$ cat src/rtl/sdram_arb_pkg.sv
// Shared types for the SDRAM access arbiter.
//   arb_state_t : burst-level FSM encoding (2 bits), exported on o_dbg_state.
//   owner_t     : which client currently owns (or last owned) the SDRAM port.
package sdram_arb_pkg;

  typedef enum logic [1:0] {
    ST_IDLE    = 2'd0,
    ST_ISSUE   = 2'd1,
    ST_DATA    = 2'd2,
    ST_RELEASE = 2'd3
  } arb_state_t;

  typedef enum logic {
    OWN_READ  = 1'b0,
    OWN_WRITE = 1'b1
  } owner_t;

endpackage

$ cat src/rtl/sdram_arb_pick.sv
// Grant decision for the SDRAM arbiter plus the write-starvation counter.
// Ports:
//   CLK, RST      clock, asynchronous active-high reset
//   decide        arbiter is idle and may take a decision this cycle
//   wr_pend       registered writer request
//   rd_pend       registered reader request
//   rd_urgent     registered VGA low-water flag
//   last_owner    owner of the most recently completed burst
//   grant_wr      grant the writer this cycle (combinational)
//   grant_rd      grant the reader this cycle (combinational)
module sdram_arb_pick
  import sdram_arb_pkg::*;
#(
  parameter int unsigned StarveLimit = 4
) (
  input  logic   CLK,
  input  logic   RST,
  input  logic   decide,
  input  logic   wr_pend,
  input  logic   rd_pend,
  input  logic   rd_urgent,
  input  owner_t last_owner,
  output logic   grant_wr,
  output logic   grant_rd
);

  localparam int unsigned StarveWidth = $clog2(StarveLimit + 1);

  logic [StarveWidth-1:0] starve_cnt_q;
  logic                   starved;

  assign starved = (starve_cnt_q >= StarveWidth'(StarveLimit));

  // First match wins: starved writer, urgent reader, round-robin, single requester.
  always_comb begin
    grant_wr = 1'b0;
    grant_rd = 1'b0;
    if (decide) begin
      if (wr_pend && starved) begin
        grant_wr = 1'b1;
      end else if (rd_pend && rd_urgent) begin
        grant_rd = 1'b1;
      end else if (wr_pend && rd_pend) begin
        if (last_owner == OWN_READ) grant_wr = 1'b1;
        else                        grant_rd = 1'b1;
      end else if (wr_pend) begin
        grant_wr = 1'b1;
      end else if (rd_pend) begin
        grant_rd = 1'b1;
      end
    end
  end

  // Counts read grants handed out while the writer waits; saturates at the limit.
  always_ff @(posedge CLK or posedge RST) begin
    if (RST) begin
      starve_cnt_q <= '0;
    end else if (grant_wr) begin
      starve_cnt_q <= '0;
    end else if (grant_rd && wr_pend && !starved) begin
      starve_cnt_q <= starve_cnt_q + StarveWidth'(1);
    end
  end

endmodule

$ cat src/rtl/sdram_access_arbiter.sv
// Shares the single SDRAM controller port between the frame writer and the
// VGA line-fetch reader, one whole burst at a time.
// Ports:
//   CLK, RST                 clock, asynchronous active-high reset
//   i_wr_req/i_wr_addr       writer burst request (held until o_wr_grant) and start address
//   i_wr_data                writer current beat, forwarded on o_sdram_wdata
//   o_wr_grant, o_wr_valid   writer grant pulse, write beat consumed
//   i_rd_req/i_rd_addr       reader burst request (held until o_rd_grant) and start address
//   i_rd_urgent              VGA line FIFO below low-water mark
//   o_rd_grant               reader grant pulse
//   o_rd_valid/o_rd_data     read beat, one cycle after the controller strobe
//   o_cmd_valid/we/addr      burst command to the SDRAM controller
//   i_cmd_ready              controller accepts command
//   i_beat_wr, i_beat_rd     controller data-beat strobes; i_rd_beat_data read beat
//   o_busy                   burst in progress (state != IDLE)
//   o_err                    sticky stray-strobe flag
//   o_dbg_state              FSM state
// Handshake: the command transfers on the cycle o_cmd_valid && i_cmd_ready are
// both high; o_cmd_we/o_cmd_addr are stable from grant until that cycle.
// Beat strobes are single-cycle events with no back-pressure; a strobe only
// counts in DATA and for the owning direction, anything else raises o_err.
module sdram_access_arbiter
  import sdram_arb_pkg::*;
#(
  parameter int unsigned BurstLengthSDRAM  = 8,
  parameter int unsigned PixelBitWidth     = 16,
  parameter int unsigned AddressWidthSDRAM = 24,
  parameter int unsigned StarveLimit       = 4
) (
  input  logic                         CLK,
  input  logic                         RST,
  input  logic                         i_wr_req,
  input  logic [AddressWidthSDRAM-1:0] i_wr_addr,
  input  logic [PixelBitWidth-1:0]     i_wr_data,
  output logic                         o_wr_grant,
  output logic                         o_wr_valid,
  input  logic                         i_rd_req,
  input  logic [AddressWidthSDRAM-1:0] i_rd_addr,
  input  logic                         i_rd_urgent,
  output logic                         o_rd_grant,
  output logic                         o_rd_valid,
  output logic [PixelBitWidth-1:0]     o_rd_data,
  output logic                         o_cmd_valid,
  output logic                         o_cmd_we,
  output logic [AddressWidthSDRAM-1:0] o_cmd_addr,
  input  logic                         i_cmd_ready,
  output logic [PixelBitWidth-1:0]     o_sdram_wdata,
  input  logic                         i_beat_wr,
  input  logic                         i_beat_rd,
  input  logic [PixelBitWidth-1:0]     i_rd_beat_data,
  output logic                         o_busy,
  output logic                         o_err,
  output arb_state_t                   o_dbg_state
);

  localparam int unsigned BeatWidth = $clog2(BurstLengthSDRAM) + 1;

  arb_state_t                   state_q, state_d;
  owner_t                       owner_q, last_owner_q;
  logic [BeatWidth-1:0]         beat_cnt_q;
  logic                         wr_req_q, rd_req_q, rd_urgent_q;
  logic                         wr_grant_q, rd_grant_q;
  logic                         cmd_we_q;
  logic [AddressWidthSDRAM-1:0] cmd_addr_q;
  logic                         rd_valid_q;
  logic [PixelBitWidth-1:0]     rd_data_q;
  logic                         err_q;

  logic grant_wr, grant_rd;
  logic in_idle, in_issue, in_data, in_release;
  logic wr_hit, rd_hit, beat_hit, stray;
  logic last_beat;

  sdram_arb_pick #(
    .StarveLimit (StarveLimit)
  ) u_pick (
    .CLK        (CLK),
    .RST        (RST),
    .decide     (in_idle),
    .wr_pend    (wr_req_q),
    .rd_pend    (rd_req_q),
    .rd_urgent  (rd_urgent_q),
    .last_owner (last_owner_q),
    .grant_wr   (grant_wr),
    .grant_rd   (grant_rd)
  );

  // State register.
  always_ff @(posedge CLK or posedge RST) begin
    if (RST) state_q <= ST_IDLE;
    else     state_q <= state_d;
  end

  // Next-state logic.
  always_comb begin
    state_d = state_q;
    unique case (state_q)
      ST_IDLE:    if (grant_wr || grant_rd) state_d = ST_ISSUE;
      ST_ISSUE:   if (i_cmd_ready)          state_d = ST_DATA;
      ST_DATA:    if (beat_hit && last_beat) state_d = ST_RELEASE;
      ST_RELEASE: state_d = ST_IDLE;
      default:    state_d = ST_IDLE;
    endcase
  end

  // Output / strobe decode. A strobe in the ISSUE cycle that carries
  // i_cmd_ready is outside DATA and therefore not counted.
  always_comb begin
    in_idle    = (state_q == ST_IDLE);
    in_issue   = (state_q == ST_ISSUE);
    in_data    = (state_q == ST_DATA);
    in_release = (state_q == ST_RELEASE);
    wr_hit     = in_data && (owner_q == OWN_WRITE) && i_beat_wr;
    rd_hit     = in_data && (owner_q == OWN_READ)  && i_beat_rd;
    beat_hit   = wr_hit || rd_hit;
    stray      = (i_beat_wr && !wr_hit) || (i_beat_rd && !rd_hit);
    last_beat  = (beat_cnt_q == BeatWidth'(BurstLengthSDRAM - 1));
  end

  // Datapath: request sampling, grant pulses, command latch, beat counter.
  always_ff @(posedge CLK or posedge RST) begin
    if (RST) begin
      wr_req_q     <= 1'b0;
      rd_req_q     <= 1'b0;
      rd_urgent_q  <= 1'b0;
      wr_grant_q   <= 1'b0;
      rd_grant_q   <= 1'b0;
      owner_q      <= OWN_READ;
      last_owner_q <= OWN_READ;
      cmd_we_q     <= 1'b0;
      cmd_addr_q   <= '0;
      beat_cnt_q   <= '0;
      rd_valid_q   <= 1'b0;
      rd_data_q    <= '0;
      err_q        <= 1'b0;
    end else begin
      wr_req_q    <= i_wr_req;
      rd_req_q    <= i_rd_req;
      rd_urgent_q <= i_rd_urgent;
      wr_grant_q  <= grant_wr;
      rd_grant_q  <= grant_rd;
      // Command fields are captured at the decision so a requester may drop
      // or change its lines once it sees the grant.
      if (grant_wr || grant_rd) begin
        owner_q    <= grant_wr ? OWN_WRITE : OWN_READ;
        cmd_we_q   <= grant_wr;
        cmd_addr_q <= grant_wr ? i_wr_addr : i_rd_addr;
      end
      if (beat_hit)        beat_cnt_q <= beat_cnt_q + BeatWidth'(1);
      else if (in_release) beat_cnt_q <= '0;
      if (in_release) last_owner_q <= owner_q;
      rd_valid_q <= rd_hit;
      if (rd_hit) rd_data_q <= i_rd_beat_data;
      if (stray) err_q <= 1'b1;
    end
  end

  assign o_wr_grant    = wr_grant_q;
  assign o_rd_grant    = rd_grant_q;
  assign o_wr_valid    = wr_hit;
  assign o_rd_valid    = rd_valid_q;
  assign o_rd_data     = rd_data_q;
  assign o_cmd_valid   = in_issue;
  assign o_cmd_we      = cmd_we_q;
  assign o_cmd_addr    = cmd_addr_q;
  assign o_sdram_wdata = i_wr_data;
  assign o_busy        = !in_idle;
  assign o_err         = err_q;
  assign o_dbg_state   = state_q;

endmodule

$ cat config.mk
export PLATFORM = asap7
export DESIGN_NAME = sdram_access_arbiter
export DESIGN_NICKNAME = d
export VERILOG_FILES = /design/src/rtl/sdram_arb_pkg.sv /design/src/rtl/sdram_arb_pick.sv /design/src/rtl/sdram_access_arbiter.sv
export SDC_FILE = /design/constraint.sdc
export NUM_CORES = 1
export LEC_CHECK = 0
export ABC_AREA = 1
export BUFFER_PORTS_ARGS = -buffer_cell BUFx2_ASAP7_75t_R
export CAP_MARGIN = 10
export CORE_ASPECT_RATIO = 0.9
export CORE_MARGIN = 2
export CORE_UTILIZATION = 50
export CORNER = BC
export CTS_CLUSTER_DIAMETER = 8
export DETAILED_ROUTE_END_ITERATION = 12
export PLACE_DENSITY = 0.8
export SLEW_MARGIN = 20
export SYNTH_ARGS = -nofsm -noshare
export SYNTH_HDL_FRONTEND = slang
export SYNTH_HIERARCHICAL = 1
export SYNTH_MINIMUM_KEEP_SIZE = 0
export SYNTH_SLANG_ARGS = --single-unit
$ cat constraint.sdc
# times in ps, capacitances in fF
create_clock -name CLK -period 350 [get_ports CLK]
set_input_delay 35 -clock CLK [delete_from_list [all_inputs] [get_ports CLK]]
set_output_delay 35 -clock CLK [all_outputs]
set_load 2 [all_outputs]
Yosys cells after proc, flatten, opt, wreduce, memory -nomap -nowiden

Cells that the tools add are included.

Add/sub/neg operators: 2
Order comparisons: 1
Eq/ne operators: 7
Multiplexer cells: 23
Bitwise logic cells: 1
Reductions and logical operators: 23

Operators by type and width:

| cell                                                                    | number |
|---|---|
| 24-bit two-way mux                                                      | 1 |
| 1-bit two-way mux                                                       | 14 |
| 1-bit logical AND                                                       | 12 |
| 4-bit two-way mux                                                       | 2 |
| 2-bit case mux with 4 select lines                                      | 1 |
| 2-bit two-way mux                                                       | 3 |
| 3-bit two-way mux                                                       | 2 |
| 2-bit by 1-bit inequality test with 1-bit output, second input constant | 3 |
| 4-bit by 1-bit adder with 4-bit output, second input constant           | 1 |
| 2-bit equality test, second input constant                              | 2 |
| 4-bit by 3-bit equality test with 1-bit output, second input constant   | 1 |
| 1-bit logical NOT                                                       | 4 |
| 2-bit nonzero test                                                      | 2 |
| 3-bit by 1-bit adder with 3-bit output, second input constant           | 1 |
| 3-bit >= comparator, second input constant                              | 1 |
| 1-bit logical OR                                                        | 3 |
| 3-bit AND reduction                                                     | 1 |
| 2-bit by 1-bit equality test with 1-bit output, second input constant   | 1 |
| 2-bit logical NOT                                                       | 1 |
| 1-bit NOT                                                               | 1 |

Register bits: 59
Bits of input ports: 88
Logic and storage cells: 72

Depth between registers and ports, before layout

Gate-level depths: netlist of run 1.

Depth in word-level cells: 10
Gate-level depth with buffers: 9
Gate-level depth less buffers: 8

Cells and area by module

Netlist of run 1, hierarchy kept.

By module, submodules not included:

| module               | times used | cells each | area an instance (um2) | seq. area each (um2) |
|---|---|---|---|---|
| sdram_access_arbiter | 1          | 267        | 39.337                 | 20.849 |
| sdram_arb_pick       | 1          | 27         | 3.630                  | 1.137 |

Worst setup path after synthesis of run 1

Ideal clock, no wire load.

Path kind: reg2reg
From: register state_q[0] (netlist: o_dbg_state[0])
To: register cmd_addr_q[0] (netlist: o_cmd_addr[0])
Library setup time: 14.9 ps
Arrival time: 199.1 ps
Required time: 335.1 ps
Slack: 136.0 ps
Cell stages (with the launch flop): 8
Clock period less this slack: 214.0 ps
Cell sequence: DFFASRHQNx1 > AND2x2 > NAND2x2 > AOI21x1 > BUFx3 > NOR2x1 > BUFx2 > AO221x1

Word-level cells in the longest chain between the ends: 3

RTL lines:

| item                                                   | RTL line                                                 | RTL |
|---|---|---|
| from (decl)                                            | sdram_access_arbiter.sv:58                               | `arb_state_t state_q, state_d;` |
| from (signal assigned)                                 | sdram_access_arbiter.sv:91                               | `else state_q <= state_d;` |
| 2-bit logical NOT *                                    | sdram_access_arbiter.sv:109                              | `in_idle = (state_q == ST_IDLE);` |
| named net in_idle                                      | sdram_access_arbiter.sv:70                               | `logic in_idle, in_issue, in_data, in_release;` |
| 1-bit two-way mux *                                    | sdram_arb_pick.sv:38                                     | `if (decide) begin` |
| named net grant_wr                                     | sdram_access_arbiter.sv:69                               | `logic grant_wr, grant_rd;` |
| 24-bit two-way mux or 1-bit logical OR (tied branches) | sdram_access_arbiter.sv:147, sdram_access_arbiter.sv:144 |  |
| to (signal assigned)                                   | sdram_access_arbiter.sv:147                              | `cmd_addr_q <= grant_wr ? i_wr_addr : i_rd_addr;` |
| to (decl)                                              | sdram_access_arbiter.sv:64                               | `logic [AddressWidthSDRAM-1:0] cmd_addr_q;` |

The timed path passes the listed nets; every way through them passes the cells marked *.
A chain may end at the register's enable or synchronous reset.

Worst setup path after layout of run 1

From: register state_q[0] (netlist: o_dbg_state[0])
To: register state_q[0] (netlist: o_dbg_state[0])

RTL lines:

| item                                                       | RTL line                    | RTL |
|---|---|---|
| 2-bit logical NOT                                          | sdram_access_arbiter.sv:109 |  |
| named net in_idle                                          | sdram_access_arbiter.sv:70  |  |
| 1-bit two-way mux                                          | sdram_arb_pick.sv:38        |  |
| named net grant_wr                                         | sdram_access_arbiter.sv:69  |  |
| 1-bit logical OR                                           | sdram_access_arbiter.sv:98  | `ST_IDLE: if (grant_wr \|\| grant_rd) state_d = ST_ISSUE;` |
| 2-bit by 1-bit inequality test with 1-bit output (no line) | --                          |  |
| 3-bit AND reduction (no line)                              | --                          |  |

The timed path passes the listed nets, and every way through them passes these cells.

==> results of run 1 <==
cells by family (layout without fill, tap and decap cells):
logic type | count (synthesis) | count (layout) | synth area share
AOI/OAI and AO/OA | 54 | 54 | 0.153
buffers and inverters | 95 | 217 | 0.133
other | 2 | 58 | 0.00204
and+or+nand+nor | 81 | 81 | 0.185
xor gates and xnor gates | 4 | 4 | 0.0149
DFF | 58 | 58 | 0.512
layer usage:
layer | part of all wire | track usage | wire length, um | vias to the layer above
M1 | - | - | - | 1202
M2 | 0.34 | 0.143 | 343 | 1653
M3 | 0.43 | 0.121 | 439 | 296
M4 | 0.15 | 0.0436 | 152 | 87
M5 | 0.080 | 0.0351 | 81 | 4
M6 | 0 | 0.000685 | 0 | 0
M7 | 0 | 0 | 0 | -
where the power goes:
| part | total, uW | leakage (uW) | internal [uW] | switching, uW |
|---|---|---|---|---|
| clock network | 186 | 0.00120 | 99.2 | 87.0 |
| logic | 587 | 0.0171 | 266 | 320 |
| registers | 447 | 0.00660 | 394 | 52.5 |
critical path, cell delays in order (launching register included):
cell and delay [ps]:
DFFASRHQNx1 61, AND2x2 29, NAND2x2 11, AOI21x1 22, NOR2x1 52, NOR2x1 19
NOR2x1 11, NAND2x1 10
final cells by class:
cell class / instances / share of cell area
clock inverters: 1 / 0.00130
flip-flops and latches: 58 / 0.392
repair buffers: 137 / 0.179
well taps: 62 / 0.0322
tie cells: 58 / 0.0453
clock buffers: 13 / 0.0263
multi-input cells: 139 / 0.271
inverters: 66 / 0.0531
registers in the layout (all words and copies together), names as in the netlist:
signal	cells
o_cmd_addr	24
o_rd_data	16
beat_cnt_q	4
u_pick/starve_cnt_q	3
o_dbg_state	2
last_owner_q	1
o_err	1
o_rd_grant	1
o_rd_valid	1
o_wr_grant	1
owner_q	1
rd_req_q	1
rd_urgent_q	1
wr_req_q	1
path summary, 6_finish.rpt:
kind	to	cells after the start	from	slack, ps
worst max-delay path	o_dbg_state[0]	7	o_dbg_state[0]	116
worst min-delay path	o_cmd_addr[4]	2	i_rd_addr[4]	2
worst max register to register	o_dbg_state[0]	7	o_dbg_state[0]	116
worst min register to register	beat_cnt_q[2]	1	beat_cnt_q[2]	38
max in group asynchronous	o_rd_data[11]	4	RST	301
min in group asynchronous	u_pick/starve_cnt_q[2]	3	RST	3
through the flow:
stage / hold slack [ps] / cells / setup WS (ps) / area, um2
finish: 2.38 / 534 / 116 / 56.1
global route: -0.541 / 534 / 109 / 56.1
CTS: 1.07 / 527 / 119 / 55.5
detailed placement: 36.2 / 507 / 120 / 53.6
global placement: 36.2 / 507 / 125 / 53.6
floorplan: 25.0 / 350 / 136 / 45.4
placed cells by master, fill, tap and decap left out, types with 3 or more instances in the layout:
cell and instances:
INVx1 63, TIEHIx1 58, DFFASRHQNx1 58, NAND2x1 14, NAND3x1 3, AO21x2 9, BUFx2 143, AO21x1 10
XOR2x2 4, AOI21x1 4, OAI21x1 7, AND3x1 17, AND2x2 25, BUFx3 3, AO221x1 24, NOR2x1 15
==> results.cfg, run 1 <==
[run_status]
run_status = finished, final reports clean

[sta]
min_period_ps = 234
min_period_over_period = 0.668
drv_slew = 0
tns_ps = 0
setup_viol = 0
hold_viol = 0
fin_skew_ps = 3.17
rsz0062_at_grt = false
max_slew.worst_pin.slew_ps = 112
slew-limit-headroom = 0.651
clock.fmax_mhz = 4280

[clock_network]
clock_latency_ps = 43
cts_root_buf = BUFx2
ctsResizeCount = 0
htreeDepth = 3
cts_tree = built
clockBufferDepth = 2
post-cts-setup-buffer-count = 0
cts_buffers = 9
clk_pin_slew_ps = 22
cts_sinks = 58
hold_buffers = 6

[yosys]
synth_common_cells = INVx1 (63), DFFASRHQNx1 (58), AND2x2 (25), AO221x1 (24), BUFx2 (22)
synth.area.top_cells = DFFASRHQNx1 (51%), AO221x1 (8.1%), INVx1 (6.4%)
syn_inst = 294
synth-seq-cells = 58
async_flop_share = 1.00
yosys_warnings = 33
synth.cell_area_um2 = 43.0
synth_top_area_share = 0.512
syn_area_per_cell_um2 = 0.146
synth_most_common_cell = INVx1
synthFlopType = DFFASRHQNx1
synth.largest_area_cell = DFFASRHQNx1
yosysUniqueCellTypes = 25
seq_area_frac_synth = 0.512

[detailed_routing]
drt-wirelength-per-cell_um = 1.90
dr.pass1.iters = 4
route.detailed.drc = 0
drt_iter0_markers = 97
vias = 3242
detail-route-antenna-nets = 0
vias_per_cell = 6.07
finalWirelength_um = 1020

[global_routing]
grt_pass1_vias = 3068
grt_remaining_overflow = 0
grt_pass1_wl_um = 1570
grt_start_max_net_pins = 29
grtUsageTotal = 0.0689

[setup_path]
critical_path_class = reg -> reg
arrival_ps = 266
critPathLaunchType = register
cp_max_fo = 25
required_ps = 382
crit_path_end_kind = register

[floorplan]
chipHeight_um = 12.8
io_pins = 154
rows = 31
core_um2 = 80.9
start_util = 0.531
die_w_um = 13.8
die_area_um2 = 176

[cells_and_area]
regArea_um2 = 22.0
drive_gt1_frac = 0.419
antennaDiodeCount = 0
multi_input_area_um2 = 15.2
areaGrowthSynthToFinish_pct = 30.5
final_util = 0.693
final_nets = 557
num-fill-cells = 421

[pwr]
p_leak_uw = 0.0249
power.density_nw_per_um2 = 21800
ir_drop_mv = 5.45
fin_total_pwr_uw = 1220

[job]
cap_violations = 0

[placed_design]
dpl.hpwl_um = 812
gp_congestion = 0.550
io_buffers = 121

[min_path]
min_path_type = in -> reg
Power figures use the tool's default switching activity.
==> inputs of run 2 (changes only) <==
--- a/config.mk
+++ b/config.mk
@@ -10,11 +10,11 @@
 export CAP_MARGIN = 10
 export CORE_ASPECT_RATIO = 0.9
 export CORE_MARGIN = 2
-export CORE_UTILIZATION = 50
+export CORE_UTILIZATION = 44
 export CORNER = BC
 export CTS_CLUSTER_DIAMETER = 8
 export DETAILED_ROUTE_END_ITERATION = 12
-export PLACE_DENSITY = 0.8
+export PLACE_DENSITY = 0.74
 export SLEW_MARGIN = 20
 export SYNTH_ARGS = -nofsm -noshare
 export SYNTH_HDL_FRONTEND = slang
==> constraint.sdc (replaced) <==
# times in ps, capacitances in fF
create_clock -name CLK -period 190 [get_ports CLK]
set_input_delay 19 -clock CLK [delete_from_list [all_inputs] [get_ports CLK]]
set_output_delay 19 -clock CLK [all_outputs]
set_load 2 [all_outputs]
==> run 2 against run 1 <==
Net effect: via count rose by 11%; count of clock-buffer cells in the layout increased by 1; hold slack improved by 2.9 ps; core utilization fell by 1.4 points; largest power group unchanged.
==> results.cfg, run 2 (synthesis gave the netlist of run 1 again) <==
[cells_and_area]
antennaDiodeCount = 0
final_util = 0.679
postLayoutCellArea_um2 = 64.3
drive_gt1_frac = 0.529
final_cell_mix = BUFx2 (234), INVx1 (62), DFFASRHQNx1 (58), TIEHIx1 (58)
final_common_cell = BUFx2
final_nets = 659
largest_reg_flops = 24
areaGrowthSynthToFinish_pct = 49.7

[clock_network]
cts_root_buf = BUFx2
cts_buffers = 9
htreeDepth = 3
clockBufferDepth = 2
clock_latency_ps = 42
cts_tree = built
clk_pin_slew_ps = 20
post-cts-setup-buffer-count = 0
cts_sinks = 58

[setup_path]
max_stage_delay_ps = 61
critPathLaunchType = register
critical_path.cell_chain = AND2x4, NAND2x2, NAND2x1, NAND3x2, BUFx2
cp_num_buf_inv = 1
cp_max_fo = 18
required_ps = 221
cp_top_family = simple AND/OR/NAND/NOR gates
critical_path_class = reg -> reg
crit_path_end_kind = register
cpMaxStageDelayCell = DFFASRHQNx1
arrival_ps = 216
regToRegSetupSlack_ps = 5

[sta]
slew-limit-headroom = 0.778
fin_skew_ps = 3.17
rsz0062_at_grt = false
min_period_ps = 185
clock.fmax_mhz = 5400
min_period_over_period = 0.975
setup_viol = 0
drv_slew = 0
hold_viol = 0
max_slew.worst_pin.slew_ps = 71.1

[detailed_routing]
dr.pass1.iters = 4
finalWirelength_um = 1110
route.layer.m2.wl_um = 354
detail-route-antenna-nets = 0
m4_length_um = 159
drt_iter0_markers = 99
route.detailed.drc = 0
vias = 3610
drt-wirelength-per-cell_um = 1.73
wl_m3_um = 520
vias_per_cell = 5.61

[floorplan]
start_util = 0.454
chipHeight_um = 13.4
die_w_um = 14.4
io_pins = 154
core_um2 = 94.7
rows = 34
die_area_um2 = 193

[placed_design]
io_buffers = 121
placed_area_um2 = 55.2
dpl.hpwl_um = 829
gp_congestion = 0.543

[run_status]
run_status = finished, final reports clean

[pwr]
ir_drop_mv = 14.1
p_leak_uw = 0.0304
power.density_nw_per_um2 = 36500

[min_path]
min_path_type = in -> reg

[global_routing]
grt_pass1_wl_um = 1780
grt_start_max_net_pins = 32
grtUsageTotal = 0.0702
grt_remaining_overflow = 0
grt_pass1_vias = 3631

[job]
cap_violations = 0
[run 2: routing by layer]
| metal | up-vias | global-route usage |
|---|---|---|
| M7 | - | 0 |
| M5 | 10 | 0.0322 |
| M6 | 0 | 0.00126 |
| M3 | 270 | 0.141 |
| M2 | 1828 | 0.129 |
| M1 | 1407 | - |
| M4 | 95 | 0.0418 |
[run 2: per-stage QoR]
stage	hold slack, ps	setup WS, ps	TNS [ps]	total power [uW]	cells
6_report	5.26	4.81	0	2350	643
2_1_floorplan	9.03	-8.20	-164	1700	350
4_1_cts	1.04	3.91	0	2360	642
3_5_place_dp	20.2	1.46	0	1980	525
3_3_place_gp	20.2	5.04	0	1970	525
5_1_grt	2.89	0.0928	0	2440	643
[run 2: layout make-up]
cell class                      count  area, um2
Fill cell                         481       30.4
Sequential cell                    58       22.0
Timing Repair Buffer              239       17.9
Multi-Input combinational cell    139       15.4
Inverter                           66       2.99
Tie cell                           58       2.54
Tap cell                           68       1.98
Clock buffer                       14       1.49
Clock inverter                      1     0.0729
[run 2: path summary, 6_finish.rpt]
check | startpoint | to | cells past startpoint
worst min-delay path | i_cmd_ready | o_dbg_state[0] | 5
worst max register to register | owner_q | o_err | 5
min in group asynchronous | RST | rd_urgent_q | 4
worst max-delay path | owner_q | o_err | 5
max in group asynchronous | RST | o_rd_data[9] | 5
worst min register to register | beat_cnt_q[2] | beat_cnt_q[2] | 1
[run 2: worst reg2reg max path: stages (launching register included)]
cell and delay (ps):
DFFASRHQNx1 61, AND2x4 32, NAND2x2 31, NAND2x1 19, NAND3x2 14, BUFx2 15
[run 2: power by group]
| part | leakage [uW] | total [uW] | internal [uW] | switching, uW |
|---|---|---|---|---|
| combinational | 0.0227 | 1200 | 567 | 628 |
| sequential | 0.00660 | 816 | 727 | 89.3 |
| clock | 0.00117 | 337 | 178 | 159 |
[run 2: timing repair]
action                                 CTS  global route
resized for setup                        1             1
endpoints found under the hold margin   56             1
setup endpoints to repair                8             2
hold buffers                           102             1
==> inputs of run 3 (changes only) <==
--- a/config.mk
+++ b/config.mk
@@ -15,6 +15,7 @@
 export CTS_CLUSTER_DIAMETER = 8
 export DETAILED_ROUTE_END_ITERATION = 12
 export PLACE_DENSITY = 0.74
+export RECOVER_POWER = 50
 export SLEW_MARGIN = 20
 export SYNTH_ARGS = -nofsm -noshare
 export SYNTH_HDL_FRONTEND = slang
==> run 3 against run 2 <==
Net effect: sequential cell count unchanged; final area decreased by 0.16%; register-to-register slack about the same; maximum frequency about the same; clock power hardly changed; setup slack about the same; largest cell class unchanged.
==> results.cfg, run 3 (synthesis gave the netlist of run 1 again) <==
[setup_path]
critical_path_class = reg -> reg
cp_max_fo = 18
critPathLaunchType = register
required_ps = 221
crit_path_end_kind = register
arrival_ps = 216

[cells_and_area]
areaGrowthSynthToFinish_pct = 49.4
regArea_um2 = 22.0
fin_cells = 643
multi_input_area_um2 = 15.4
final_cell_mix = BUFx2 (237), INVx1 (62), DFFASRHQNx1 (58), TIEHIx1 (58)
num-fill-cells = 484
antennaDiodeCount = 0
drive_gt1_frac = 0.529
postLayoutCellArea_um2 = 64.2
final_nets = 659
final_common_cell = BUFx2
largest_reg_flops = 24

[floorplan]
rows = 34
die_w_um = 14.4
die_area_um2 = 193
start_util = 0.454
chipHeight_um = 13.4
io_pins = 154
core_um2 = 94.7

[detailed_routing]
detail-route-antenna-nets = 0
route.detailed.drc = 0
vias_per_cell = 5.62
dr.pass1.iters = 4
vias = 3613
drt-wirelength-per-cell_um = 1.73
drt_iter0_markers = 99
finalWirelength_um = 1120

[clock_network]
htreeDepth = 3
cts_buffers = 9
clockBufferDepth = 2
cts_root_buf = BUFx2
clock_latency_ps = 42
cts_tree = built
clk_pin_slew_ps = 20
post-cts-setup-buffer-count = 0
cts_sinks = 58

[global_routing]
grt_start_max_net_pins = 32
grtUsageTotal = 0.0702
grt_remaining_overflow = 0
grt_pass1_wl_um = 1780
grt_pass1_vias = 3631

[sta]
fin_skew_ps = 3.17
min_period_over_period = 0.975
drv_slew = 0
clock.fmax_mhz = 5400
slew-limit-headroom = 0.691
max_slew.worst_pin.slew_ps = 99.0
min_period_ps = 185
rsz0062_at_grt = false
setup_viol = 0
hold_viol = 0

[placed_design]
io_buffers = 121
dpl.hpwl_um = 829
gp_congestion = 0.543
place_inst = 525
placed_area_um2 = 55.2

[pwr]
p_seq_frac = 0.348
clkPwrFrac = 0.144
p_leak_uw = 0.0303
internal-power_uw = 1470
pwr-share-comb = 0.509
power.density_nw_per_um2 = 36500
swShare = 0.374
p_sw_uw = 877
ir_drop_mv = 14.1

[run_status]
run_status = finished, final reports clean

[min_path]
min_path_type = in -> reg

[job]
cap_violations = 0
[run 3: changes by cell type in the layout (fill, tap and decap cells not counted)]
cell and change:
BUFx6f -1, BUFx2 +3, BUFx3 -2
[run 3: per-layer routing]
layer	vias to the layer above	wire, um	global-route usage
M7	-	0	0
M6	0	0	0.00126
M5	10	79	0.0322
M4	95	159	0.0418
M3	270	520	0.141
M2	1831	354	0.129
M1	1407	-	-
[run 3: path summary, 6_finish.rpt]
kind                                from        endpoint  slack, ps  cells after the start
max                              owner_q           o_err          5                      5
min                          i_cmd_ready  o_dbg_state[0]          5                      5
max reg2reg                      owner_q           o_err          5                      5
min reg2reg                beat_cnt_q[2]   beat_cnt_q[2]         39                      1
max in group asynchronous            RST    o_rd_data[9]         97                      5
min in group asynchronous            RST     rd_urgent_q         13                      4
[run 3: worst max-delay path, cell delays in order, from the launching register on]
cell and delay, ps:
DFFASRHQNx1 61, AND2x4 32, NAND2x2 31, NAND2x1 18, NAND3x2 14, BUFx2 15
[run 3: area by class of cell]
cell class | instances | share of cell area
clock inverters | 1 | 0.00114
inverters | 66 | 0.0465
flip-flops and latches | 58 | 0.342
well taps | 68 | 0.0309
tie cells | 58 | 0.0395
clock buffers | 14 | 0.0232
repair buffers | 239 | 0.277
multi-input cells | 139 | 0.239
[run 3: through the flow]
step                      setup WS (ps)  setup TNS [ps]  hold slack [ps]  power, uW  utilization
final                              4.78               0             5.26       2350        0.678
after global routing             0.0928               0             2.89       2440        0.678
after CTS                          3.91               0             1.04       2360        0.678
after detailed placement           1.46               0             20.2       1980        0.583
after global placement             5.04               0             20.2       1970        0.583
after floorplan                   -8.20            -164             9.03       1700            -
[run 3: timing repair]
item / in CTS / in global routing
setup endpoints to repair: 8 / 2
hold buffers: 102 / 1
hold endpoints to repair: 56 / 1
gates resized for setup: 1 / 1
[run 3: power by group through the flow]
stage / Clock, uW / Combinational (uW) / Sequential [uW]
after floorplan: 0 / 878 / 826
after global placement: 0 / 1140 / 827
after detailed placement: 0 / 1150 / 831
after CTS: 341 / 1200 / 816
after global routing: 355 / 1260 / 826
final: 337 / 1190 / 816
